$ cat config.mk
export PLATFORM = ihp-sg13g2
export DESIGN_NAME = regbank_arbiter
export DESIGN_NICKNAME = d
export VERILOG_FILES = /design/src/rtl/regbank_pkg.sv /design/src/rtl/rr_arbiter2.sv /design/src/rtl/regbank_arbiter.sv
export SDC_FILE = /design/constraint.sdc
export NUM_CORES = 1
export LEC_CHECK = 0
export BUFFER_PORTS_ARGS = -buffer_cell sg13g2_buf_2
export CAP_MARGIN = 20
export CORE_MARGIN = 20
export CORE_UTILIZATION = 50
export CTS_CLUSTER_DIAMETER = 30
export DETAILED_ROUTE_END_ITERATION = 8
export PLACE_DENSITY_LB_ADDON = 0.25
export SYNTH_ARGS = -nofsm -noshare
export SYNTH_HDL_FRONTEND = slang
export SYNTH_SLANG_ARGS = --single-unit
$ cat constraint.sdc
create_clock -name clock -period 1.4 [get_ports clock]
set_clock_uncertainty 0.15 [all_clocks]
set_input_delay 0.14 -clock clock [delete_from_list [all_inputs] [get_ports clock]]
set_output_delay 0.14 -clock clock [all_outputs]
set_load 0.02 [all_outputs]
$ cat src/rtl/regbank_pkg.sv
// Shared types and constants for the configuration register bank arbiter.
// Holds the FSM state encoding, requester ids and the default bank geometry.
package regbank_pkg;

  typedef enum logic [1:0] {
    IDLE   = 2'd0,
    COMMIT = 2'd1,
    LOCKED = 2'd2
  } arb_state_t;

  localparam logic REQ_I2C = 1'b0;
  localparam logic REQ_PAR = 1'b1;

  localparam int DATA_W               = 8;
  localparam int REGCOUNT_DEFAULT     = 20;
  localparam int ADDR_W_DEFAULT       = 5;
  localparam int LOCK_TIMEOUT_DEFAULT = 255;
  localparam int WPROT_BASE_DEFAULT   = 16;

  function automatic logic [1:0] req_onehot(input logic id);
    return (id == REQ_PAR) ? 2'b10 : 2'b01;
  endfunction

endpackage

$ cat src/rtl/rr_arbiter2.sv
// Two-way round-robin pick: a lone requester always wins, and on a tie the
// requester that did not win last time is chosen.
module rr_arbiter2
  import regbank_pkg::*;
(
  input  logic [1:0] valid,
  input  logic       last_grant,
  output logic       grant_valid,
  output logic       grant_id
);

  always_comb begin
    grant_valid = |valid;
    grant_id    = REQ_I2C;
    if (valid == 2'b11) begin
      grant_id = ~last_grant;
    end else if (valid[REQ_PAR]) begin
      grant_id = REQ_PAR;
    end
  end

endmodule

$ cat src/rtl/regbank_arbiter.sv
// Shared configuration register bank with round-robin write arbitration,
// an I2C burst lock with timeout and sticky error flags.
// Define REGBANK_WPROT_EN to drop requester 1 writes at or above WPROT_BASE.
module regbank_arbiter
  import regbank_pkg::*;
#(
  parameter int REGCOUNT     = REGCOUNT_DEFAULT,
  parameter int ADDR_W       = ADDR_W_DEFAULT,
  parameter int LOCK_TIMEOUT = LOCK_TIMEOUT_DEFAULT,
  parameter int WPROT_BASE   = WPROT_BASE_DEFAULT
) (
  input  logic                       clock,
  input  logic                       reset_n,
  input  logic [1:0]                 req_valid,
  input  logic                       req_lock,
  input  logic [ADDR_W-1:0]          req_addr0,
  input  logic [DATA_W-1:0]          req_data0,
  input  logic [ADDR_W-1:0]          req_addr1,
  input  logic [DATA_W-1:0]          req_data1,
  input  logic                       err_clr,
  output logic [1:0]                 req_ready,
  output logic                       grant_id,
  output logic                       busy,
  output logic                       err_oob,
  output logic                       err_timeout,
  output logic [DATA_W*REGCOUNT-1:0] registers_packed
);

  localparam int CNT_W = (LOCK_TIMEOUT > 1) ? $clog2(LOCK_TIMEOUT) : 1;
  localparam logic [CNT_W-1:0]  CNT_LAST     = CNT_W'(LOCK_TIMEOUT - 1);
  localparam logic [ADDR_W:0]   REGCOUNT_LIM = (ADDR_W + 1)'(REGCOUNT);
  localparam logic [ADDR_W:0]   WPROT_LIM    = (ADDR_W + 1)'(WPROT_BASE);

`ifdef REGBANK_WPROT_EN
  localparam logic WPROT_ON = 1'b1;
`else
  localparam logic WPROT_ON = 1'b0;
`endif

  arb_state_t              state_q, state_d;
  logic                    last_grant_q, last_grant_d;
  logic                    grant_id_q, grant_id_d;
  logic                    win_id_q, win_id_d;
  logic [ADDR_W-1:0]       win_addr_q, win_addr_d;
  logic [DATA_W-1:0]       win_data_q, win_data_d;
  logic                    win_lock_q, win_lock_d;
  logic [CNT_W-1:0]        lock_cnt_q, lock_cnt_d;
  logic                    err_oob_q, err_oob_d;
  logic                    err_timeout_q, err_timeout_d;
  logic [DATA_W-1:0]       bank_q [REGCOUNT];
  logic [DATA_W-1:0]       bank_d [REGCOUNT];

  logic                    arb_valid;
  logic                    arb_id;
  logic                    addr_oob;
  logic                    wprot_hit;
  logic                    write_drop;
  logic                    oob_evt;
  logic                    tmo_evt;

  rr_arbiter2 u_rr (
    .valid       (req_valid),
    .last_grant  (last_grant_q),
    .grant_valid (arb_valid),
    .grant_id    (arb_id)
  );

  // Write-protection only ever targets the parallel sampler.
  assign addr_oob   = {1'b0, win_addr_q} >= REGCOUNT_LIM;
  assign wprot_hit  = WPROT_ON && (win_id_q == REQ_PAR) && ({1'b0, win_addr_q} >= WPROT_LIM);
  assign write_drop = addr_oob || wprot_hit;

  always_comb begin
    state_d       = state_q;
    last_grant_d  = last_grant_q;
    grant_id_d    = grant_id_q;
    win_id_d      = win_id_q;
    win_addr_d    = win_addr_q;
    win_data_d    = win_data_q;
    win_lock_d    = win_lock_q;
    lock_cnt_d    = lock_cnt_q;
    bank_d        = bank_q;
    oob_evt       = 1'b0;
    tmo_evt       = 1'b0;

    unique case (state_q)
      IDLE: begin
        if (arb_valid) begin
          win_id_d   = arb_id;
          win_addr_d = (arb_id == REQ_PAR) ? req_addr1 : req_addr0;
          win_data_d = (arb_id == REQ_PAR) ? req_data1 : req_data0;
          win_lock_d = (arb_id == REQ_I2C) && req_lock;
          state_d    = COMMIT;
        end
      end
      COMMIT: begin
        if (write_drop) begin
          oob_evt = 1'b1;
        end else begin
          for (int i = 0; i < REGCOUNT; i++) begin
            if (win_addr_q == ADDR_W'(i)) begin
              bank_d[i] = win_data_q;
            end
          end
        end
        grant_id_d   = win_id_q;
        last_grant_d = win_id_q;
        lock_cnt_d   = '0;
        state_d      = ((win_id_q == REQ_I2C) && win_lock_q) ? LOCKED : IDLE;
      end
      LOCKED: begin
        // The I2C master owns the bank; the sampler stalls until release.
        if (req_valid[REQ_I2C]) begin
          win_id_d   = REQ_I2C;
          win_addr_d = req_addr0;
          win_data_d = req_data0;
          win_lock_d = req_lock;
          lock_cnt_d = '0;
          state_d    = COMMIT;
        end else if (!req_lock) begin
          lock_cnt_d = '0;
          state_d    = IDLE;
        end else if (lock_cnt_q == CNT_LAST) begin
          tmo_evt    = 1'b1;
          lock_cnt_d = '0;
          state_d    = IDLE;
        end else begin
          lock_cnt_d = lock_cnt_q + 1'b1;
        end
      end
      default: begin
        state_d = IDLE;
      end
    endcase

    // A fresh error event outranks a simultaneous clear.
    err_oob_d     = (err_oob_q && !err_clr) || oob_evt;
    err_timeout_d = (err_timeout_q && !err_clr) || tmo_evt;
  end

  always_ff @(posedge clock or negedge reset_n) begin
    if (!reset_n) begin
      state_q       <= IDLE;
      last_grant_q  <= REQ_PAR;
      grant_id_q    <= REQ_I2C;
      win_id_q      <= REQ_I2C;
      win_addr_q    <= '0;
      win_data_q    <= '0;
      win_lock_q    <= 1'b0;
      lock_cnt_q    <= '0;
      err_oob_q     <= 1'b0;
      err_timeout_q <= 1'b0;
      bank_q        <= '{default: '0};
    end else begin
      state_q       <= state_d;
      last_grant_q  <= last_grant_d;
      grant_id_q    <= grant_id_d;
      win_id_q      <= win_id_d;
      win_addr_q    <= win_addr_d;
      win_data_q    <= win_data_d;
      win_lock_q    <= win_lock_d;
      lock_cnt_q    <= lock_cnt_d;
      err_oob_q     <= err_oob_d;
      err_timeout_q <= err_timeout_d;
      bank_q        <= bank_d;
    end
  end

  assign req_ready   = (state_q == COMMIT) ? req_onehot(win_id_q) : 2'b00;
  assign busy        = (state_q != IDLE);
  assign grant_id    = grant_id_q;
  assign err_oob     = err_oob_q;
  assign err_timeout = err_timeout_q;

  for (genvar g = 0; g < REGCOUNT; g++) begin : g_pack
    assign registers_packed[DATA_W*g +: DATA_W] = bank_q[g];
  end

endmodule

$ cat ihp-sg13g2_excerpts/config.mk
# Some lines of ihp-sg13g2/config.mk
# The design's config.mk overrides what is set with ?=.
export DONT_USE_CELLS += \
sg13g2_lgcp_1 \
sg13g2_sighold \
sg13g2_slgcp_1 \
sg13g2_dfrbp_2
export IO_PLACER_V ?= Metal2
export IO_PLACER_H ?= Metal3
export CORE_MARGIN ?= 17.5
export PLACE_DENSITY ?= 0.65
export MIN_ROUTING_LAYER    ?= Metal2
export MAX_ROUTING_LAYER    ?= Metal5
$ cat ihp-sg13g2_excerpts/tech.lef
# Some lines of ihp-sg13g2/lef/sg13g2_tech.lef
LAYER Metal2
  TYPE ROUTING ;
  DIRECTION VERTICAL ;
  PITCH 0.48 ;
  WIDTH 0.20 ;
END Metal2
LAYER Metal3
  TYPE ROUTING ;
  DIRECTION HORIZONTAL ;
  PITCH 0.42 ;
  WIDTH 0.20 ;
END Metal3
LAYER Metal4
  TYPE ROUTING ;
  DIRECTION VERTICAL ;
  PITCH 0.48 ;
  WIDTH 0.20 ;
END Metal4
LAYER Metal5
  TYPE ROUTING ;
  DIRECTION HORIZONTAL ;
  PITCH 0.42 ;
  WIDTH 0.20 ;
END Metal5
# Some lines of ihp-sg13g2/lef/sg13g2_stdcell.lef
SITE CoreSite
  CLASS CORE ;
  SIZE 0.48 BY 3.78 ;
END CoreSite
$ cat ihp-sg13g2_excerpts/setRC.tcl
# Some lines of ihp-sg13g2/setRC.tcl
# kohm/um and pF/um, for estimates until the routed wires are extracted.
set_layer_rc -layer Metal2 -resistance 2.53519E-03 -capacitance 1.69121E-04
set_layer_rc -layer Metal3 -resistance 1.54329E-03 -capacitance 1.82832E-04
set_layer_rc -layer Metal4 -resistance 6.31424E-04 -capacitance 1.66454E-04
set_layer_rc -layer Metal5 -resistance 6.84051E-04 -capacitance 8.57431E-05
set_wire_rc -signal -resistance 2.07259E-03 -capacitance 1.73072E-04
set_wire_rc -clock -resistance 2.48603E-03 -capacitance 1.44812E-04
$ cat ihp-sg13g2_excerpts/cells.lib
/* An excerpt, not the whole library; the values are those that the flow read. It holds, for a
   selection of cell families, the type with the most total area after synthesis. It also covers
   part of the worst setup path after layout. Delay tables are given for some arcs of that path, cut
   to the rows and columns near its slews and loads. Everything else is left out. */
/* ihp-sg13g2/lib/sg13g2_stdcell_typ_1p20V_25C.lib */
library (sg13g2_stdcell_typ_1p20V_25C) {
  delay_model : table_lookup;
  capacitive_load_unit (1,pf);
  leakage_power_unit : "1pW";
  time_unit : "1ns";
  voltage_unit : "1V";
  nom_temperature : 25;
  nom_voltage : 1.2;
  operating_conditions (sg13g2_stdcell_typ_1p20V_25C) {
    process : 1;
    temperature : 25;
    voltage : 1.2;
  }
  lu_table_template (TIMING_DELAY_7x7ds1) {
    variable_1 : input_net_transition;
    variable_2 : total_output_net_capacitance;
  }
  cell (sg13g2_buf_1) {
    area : 7.2576;
    cell_leakage_power : 110.317;
    pin (X) {
      direction : "output";
      function : "A";
    }
    pin (A) {
      direction : "input";
      capacitance : 0.00226339;
      rise_capacitance : 0.00229273;
      fall_capacitance : 0.00223405;
    }
  }
  cell (sg13g2_dfrbpq_1) {
    area : 48.9888;
    cell_leakage_power : 510.516;
    pin (Q) {
      direction : "output";
      function : "IQ";
    }
    pin (CLK) {
      direction : "input";
      capacitance : 0.00276968;
      rise_capacitance : 0.00296935;
      fall_capacitance : 0.00253673;
    }
    pin (D) {
      direction : "input";
      capacitance : 0.00141962;
      rise_capacitance : 0.00140953;
      fall_capacitance : 0.00142972;
    }
    pin (RESET_B) {
      direction : "input";
      capacitance : 0.00508666;
      rise_capacitance : 0.00509659;
      fall_capacitance : 0.00507838;
    }
    ff (IQ,IQN) {
      clear : "RESET_B'";
      clocked_on : "CLK";
      next_state : "D";
    }
  }
  cell (sg13g2_dlygate4sd3_1) {
    area : 16.3296;
    pin (X) {
      direction : "output";
      function : "A";
      timing () {
        related_pin : "A";
        timing_sense : positive_unate;
        timing_type : combinational;
        cell_fall (TIMING_DELAY_7x7ds1) {
          index_1 ("0.0186, 0.0966");
          index_2 ("0.001, 0.0234, 0.039");
          values ( \
            "0.35893, 0.437052, 0.476526", \
            "0.402075, 0.480173, 0.51913" \
          );
        }
      }
    }
    pin (A) {
      direction : "input";
      capacitance : 0.00150175;
      rise_capacitance : 0.00148316;
      fall_capacitance : 0.00152035;
    }
  }
  cell (sg13g2_mux2_1) {
    area : 18.144;
    cell_leakage_power : 246.339;
    pin (X) {
      direction : "output";
      function : "(!S*A0)+(S*A1)";
    }
    pin (A0) {
      direction : "input";
      capacitance : 0.00278055;
      rise_capacitance : 0.00282301;
      fall_capacitance : 0.00273808;
    }
    pin (A1) {
      direction : "input";
      capacitance : 0.00288461;
      rise_capacitance : 0.0029269;
      fall_capacitance : 0.00284232;
    }
    pin (S) {
      direction : "input";
      capacitance : 0.00505031;
      rise_capacitance : 0.00509659;
      fall_capacitance : 0.00500403;
    }
  }
  cell (sg13g2_nand2b_2) {
    area : 14.5152;
    pin (Y) {
      direction : "output";
      function : "!(!A_N*B)";
      timing () {
        related_pin : "A_N";
        timing_sense : positive_unate;
        timing_type : combinational;
        cell_fall (TIMING_DELAY_7x7ds1) {
          index_1 ("0.0966, 0.174");
          index_2 ("0.001, 0.0468, 0.078");
          values ( \
            "0.122387, 0.226631, 0.293458", \
            "0.148539, 0.254066, 0.320917" \
          );
        }
      }
    }
    pin (A_N) {
      direction : "input";
      capacitance : 0.00219968;
      rise_capacitance : 0.00223209;
      fall_capacitance : 0.00216728;
    }
    pin (B) {
      direction : "input";
      capacitance : 0.00561566;
      rise_capacitance : 0.00570838;
      fall_capacitance : 0.00552294;
    }
  }
  cell (sg13g2_o21ai_1) {
    area : 9.072;
    pin (Y) {
      direction : "output";
      function : "!((A1+A2)*B1)";
      timing () {
        related_pin : "A1";
        timing_sense : negative_unate;
        timing_type : combinational;
        cell_rise (TIMING_DELAY_7x7ds1) {
          index_1 ("0.0186, 0.0966, 0.174");
          index_2 ("0.001, 0.0234, 0.039");
          values ( \
            "0.0668415, 0.223627, 0.330984", \
            "0.0953483, 0.256032, 0.363672", \
            "0.113884, 0.283765, 0.391799" \
          );
        }
      }
    }
    pin (A1) {
      direction : "input";
      capacitance : 0.00337155;
      rise_capacitance : 0.00346418;
      fall_capacitance : 0.00327892;
    }
    pin (A2) {
      direction : "input";
      capacitance : 0.0033406;
      rise_capacitance : 0.00352754;
      fall_capacitance : 0.00315366;
    }
    pin (B1) {
      direction : "input";
      capacitance : 0.00320963;
      rise_capacitance : 0.00329962;
      fall_capacitance : 0.00311964;
    }
  }
  cell (sg13g2_or3_1) {
    area : 12.7008;
    pin (X) {
      direction : "output";
      function : "(A+B+C)";
      timing () {
        related_pin : "C";
        timing_sense : positive_unate;
        timing_type : combinational;
        cell_fall (TIMING_DELAY_7x7ds1) {
          index_1 ("0.0186, 0.0966, 0.174");
          index_2 ("0.001, 0.0234");
          values ( \
            "0.11264, 0.18736", \
            "0.141305, 0.216676", \
            "0.164365, 0.241043" \
          );
        }
      }
    }
    pin (A) {
      direction : "input";
      capacitance : 0.00259423;
      rise_capacitance : 0.00260481;
      fall_capacitance : 0.00258366;
    }
    pin (B) {
      direction : "input";
      capacitance : 0.00252763;
      rise_capacitance : 0.00256438;
      fall_capacitance : 0.00249088;
    }
    pin (C) {
      direction : "input";
      capacitance : 0.00240308;
      rise_capacitance : 0.00249939;
      fall_capacitance : 0.00230678;
    }
  }
}
; Use of the excerpt's cells after synthesis
[synth_cells_by_type]
columns = cell, count, area_um2
row1 = dfrbpq_1, 189, 9258.9
row2 = mux2_1, 152, 2757.9
row3 = buf_1, 26, 188.7
row4 = o21ai_1, 5, 45.4
row5 = or3_1, 1, 12.7
row6 = other types (25), 173, 1766.7
row7 = total, 546, 14030.2

; Slew, load and delay along the final worst setup path
; With extracted wires. A load is pins plus wire; the timer also models wire resistance, so a delay can differ from the table's value at that load.
[layout_path_start]
path_kind = register -> register
launch_clock_arrival_ns = 0.3678
[layout_arcs]
columns = cell, arc, edges, input_wire_delay_ns, in_slew_ns, output_load_pF, arc_delay_ns
row1 = dfrbpq_1, CLK to Q, rise to fall, 0.0000, 0.0261, 0.0067, 0.1718
row2 = buf_1, A to X, fall to fall, 0.0001, 0.0298, 0.0303, 0.1277
row3 = nand2b_2, A_N to Y, fall to fall, 0.0007, 0.0994, 0.0174, 0.1607
row4 = or3_1, C to X, fall to fall, 0.0001, 0.0806, 0.0033, 0.1432
row5 = dlygate4sd3_1, A to X, fall to fall, 0.0000, 0.0351, 0.0046, 0.3807
row6 = o21ai_1, A1 to Y, fall to rise, 0.0000, 0.0414, 0.0058, 0.1089
[layout_capture]
arrival_time_ns = 1.4619
t_required_ns = 1.4812
slack_ns = 0.0193

==> run_results.csv <==
group,metric,value,unit
run_status,outcome,"complete, but fails checks",
run_status,violations,"fanout limit",
clocking,cts_buffers,49,
global_routing,grtUsageTotal,0.09936,
timing,setup_ws,19.28,ps
clocking,cts_sinks,189,
setup_path,cp.arrival,1460,ps
pwr,finalPower,0.02090,W
global_routing,antenna_found_initial,0,
logic_synthesis,syn_area,0.01403,sq mm
layout,nNetsFinal,908,
setup_path,cp_max_fo,5,
logic_synthesis,avgSynthCellArea,25.70,sq um
logic_synthesis,synth_cell_types,30,
timing,min_period_over_period,0.9862,
logic_synthesis,synth-seq-cells,189,
min_path,hold_class,"reg2reg",
timing,tightest_slew,260.0,ps
die,start_util,0.5168,
layout,antenna_cells,0,
routing,viasPerCell,6.051,
layout,drive_gt1_frac,0.3455,
setup_path,worst_setup_path_start_kind,"flip-flop",
place,place_inst,783,
routing,wirelength,32170,um
logic_synthesis,yosys.area.top_type,"dfrbpq_1",
routing,via_count,5307,
clocking,cts_tree,"built",
timing,rsz0062_at_grt,"yes",
die,io_pins,198,
timing,hold_ws,154.2,ps
timing,drv_fanout,1,
setup_path,crit_path_end_kind,"flip-flop",
layout,mostFrequentLayoutCells,"212 x buf_2, 189 x dfrbpq_1, 152 x mux2_1, 65 x buf_1, 39 x buf_8",
place,dp_slack,2.332,ps
clocking,clk_latency,370,ps
timing,relSlewSlack,0.8963,
setup_path,r2r-start,"state_q[0]",
global_routing,grt_pass1_wl,46850,um
layout,layoutNonFillerInstCount,877,
timing,period_needed,1381,ps
routing,wl_metal4,504,um
timing,finalHoldViolCount,0,
setup_path,path_class,"reg2reg",
global_routing,grt_pass1_vias,5802,
global_routing,grt_max_degree,17,
logic_synthesis,syn_inst,546,
pwr,ir_drop,13320,uV
min_path,min_from,"err_oob",
min_path,hold_end,"err_oob",
setup_path,critPathRequiredTime,1480,ps
logic_synthesis,ys_warn_count,1,
timing,drv_slew,0,
layout,utilization,0.6748,
routing,wl_metal2,17670,um
die,fp.coreArea,0.02715,sq mm
place,dp_hpwl,23400,um
die,die_area,0.04306,sq mm
routing,first_pass_iters,4,
logic_synthesis,synth_top_area_share,0.6599,
die,nWellTaps,0,
routing,drc,0,
timing,finalSetupViolCount,0,
logic_synthesis,synthFlopType,"dfrbpq_1",
clocking,path_clk_slew,30,ps
setup_path,rr_worst_depth,5,
die,die_h,207.5,um
routing,ant_nets,0,
logic_synthesis,ys_seq_area_frac,0.6599,
pwr,leakagePower,713.2,nW
layout,n_fill_cell,1190,
routing,wire_per_inst,36.68,um
min_path,worstHoldPathCells,2,
die,die_w,207.5,um
global_routing,grt_overflow,0,
routing,first_iter_violations,203,
place,port_buffers,197,
logic_synthesis,netlist_top_cells_area,"dfrbpq_1 66%, mux2_1 20%, buf_1 1.3%",
pwr,p_per_area,1141,mW/mm^2
logic_synthesis,syn-num-nets,578,
setup_path,r2r-end,"err_timeout",
flow_run,maxCapViolCount,0,
clocking,clockBufferDepth,3,
place,gp_congestion,0.5870,
routing,routed-wl-metal3,14000,um
layout,syn2layout_area_growth,30.57,%
layout,final_common_cell,"buf_2",
clocking,cts_max_level,5,
clocking,root_buffer,"buf_8",
timing,fmax,0.7243,GHz
setup_path,r2r_slack,20,ps
die,rows,43,
-- cells by family after synthesis --
family                 after synthesis  share of synthesized area
flip-flops                         189                     0.6599
AND/OR/NAND/NOR                     80                    0.04940
XOR/XNOR                             9                   0.009311
AO/OA/AOI/OAI                       34                    0.02402
multiplexers                       161                     0.2094
buffers and inverters               73                    0.04798
-- through the flow --
| stage | cell area, sq um | setup TNS [ps] |
|---|---|---|
| 5_1_grt | 18320 | -201.7 |
| 4_1_cts | 18120 | -11.41 |
| 2_1_floorplan | 14030 | 0 |
| 6_report | 18320 | 0 |
| 3_3_place_gp | 16070 | 0 |
| 3_5_place_dp | 16080 | 0 |
-- state kept, by name, indices dropped and copies added (netlist names) --
name / count
err_oob: 1
err_timeout: 1
grant_id: 1
last_grant_q: 1
lock_cnt_q: 8
registers_packed: 160
state_q: 2
win_addr_q: 5
win_data_q: 8
win_id_q: 1
win_lock_q: 1
-- layout make-up --
type / count / area (sq um) / share of cell area
flip-flops and latches: 189 / 9259 / 0.5054
multi-input cells: 284 / 4133 / 0.2256
repair buffers: 331 / 3291 / 0.1797
clock buffers: 49 / 1504 / 0.08210
inverters: 21 / 116.1 / 0.006339
clock inverters: 3 / 16.33 / 0.0008914
-- what timing repair did --
action / 4_1_cts / 5_1_grt
resized for setup: 2 / 16
endpoints found under the hold margin: 22 / 0
endpoints found under the setup margin: 3 / 70
hold buffers: 32 / 0
pin swaps: 1 / 7
setup buffers: 0 / 10
-- where the power goes --
group	total, W	internal (W)	switching, W
clock network	0.00501	0.00339	0.00162
logic	0.00487	0.00221	0.00266
registers	0.0110	0.0101	0.000918
total	0.0209	0.0157	0.00519
-- per-layer routing --
metal,up-vias,global-route usage,part of all wire
Metal5,-,0,0
Metal4,0,0.002707,0.016
Metal3,62,0.1539,0.44
Metal2,2558,0.2519,0.55
Metal1,2687,-,-
-- worst max-delay path by stage --
stage                                       end          start  depth (start not counted)  slack (ps)
after floorplan           registers_packed[104]     state_q[0]                          7          80
after global placement     registers_packed[79]  win_addr_q[1]                          5           1
after detailed placement  registers_packed[107]     state_q[0]                          5           2
after CTS                          req_ready[0]     state_q[0]                          4         -10
after global routing               req_ready[0]     state_q[0]                          4         -50
final                               err_timeout     state_q[0]                          5          20
-- critical path, cell delays in order (launching register included) --
cell           delay, ps
dfrbpq_1             170
buf_1                130
nand2b_2             160
or3_1                140
dlygate4sd3_1        380
o21ai_1              110
-- Yosys cell counts, types with 2 or more instances --
cell type / number
a22oi_1: 14
mux2_2: 9
nor3_1: 13
nand2_1: 20
a21oi_1: 14
dfrbpq_1: 189
o21ai_1: 5
inv_1: 20
nor2_1: 21
nor2b_1: 2
buf_4: 3
buf_2: 15
nand3_1: 8
xor2_1: 2
nand4_1: 2
mux2_1: 152
buf_8: 8
nand2b_1: 4
xnor2_1: 7
buf_1: 26
or4_1: 3
No activity file was read; power rests on OpenSTA's default activity.
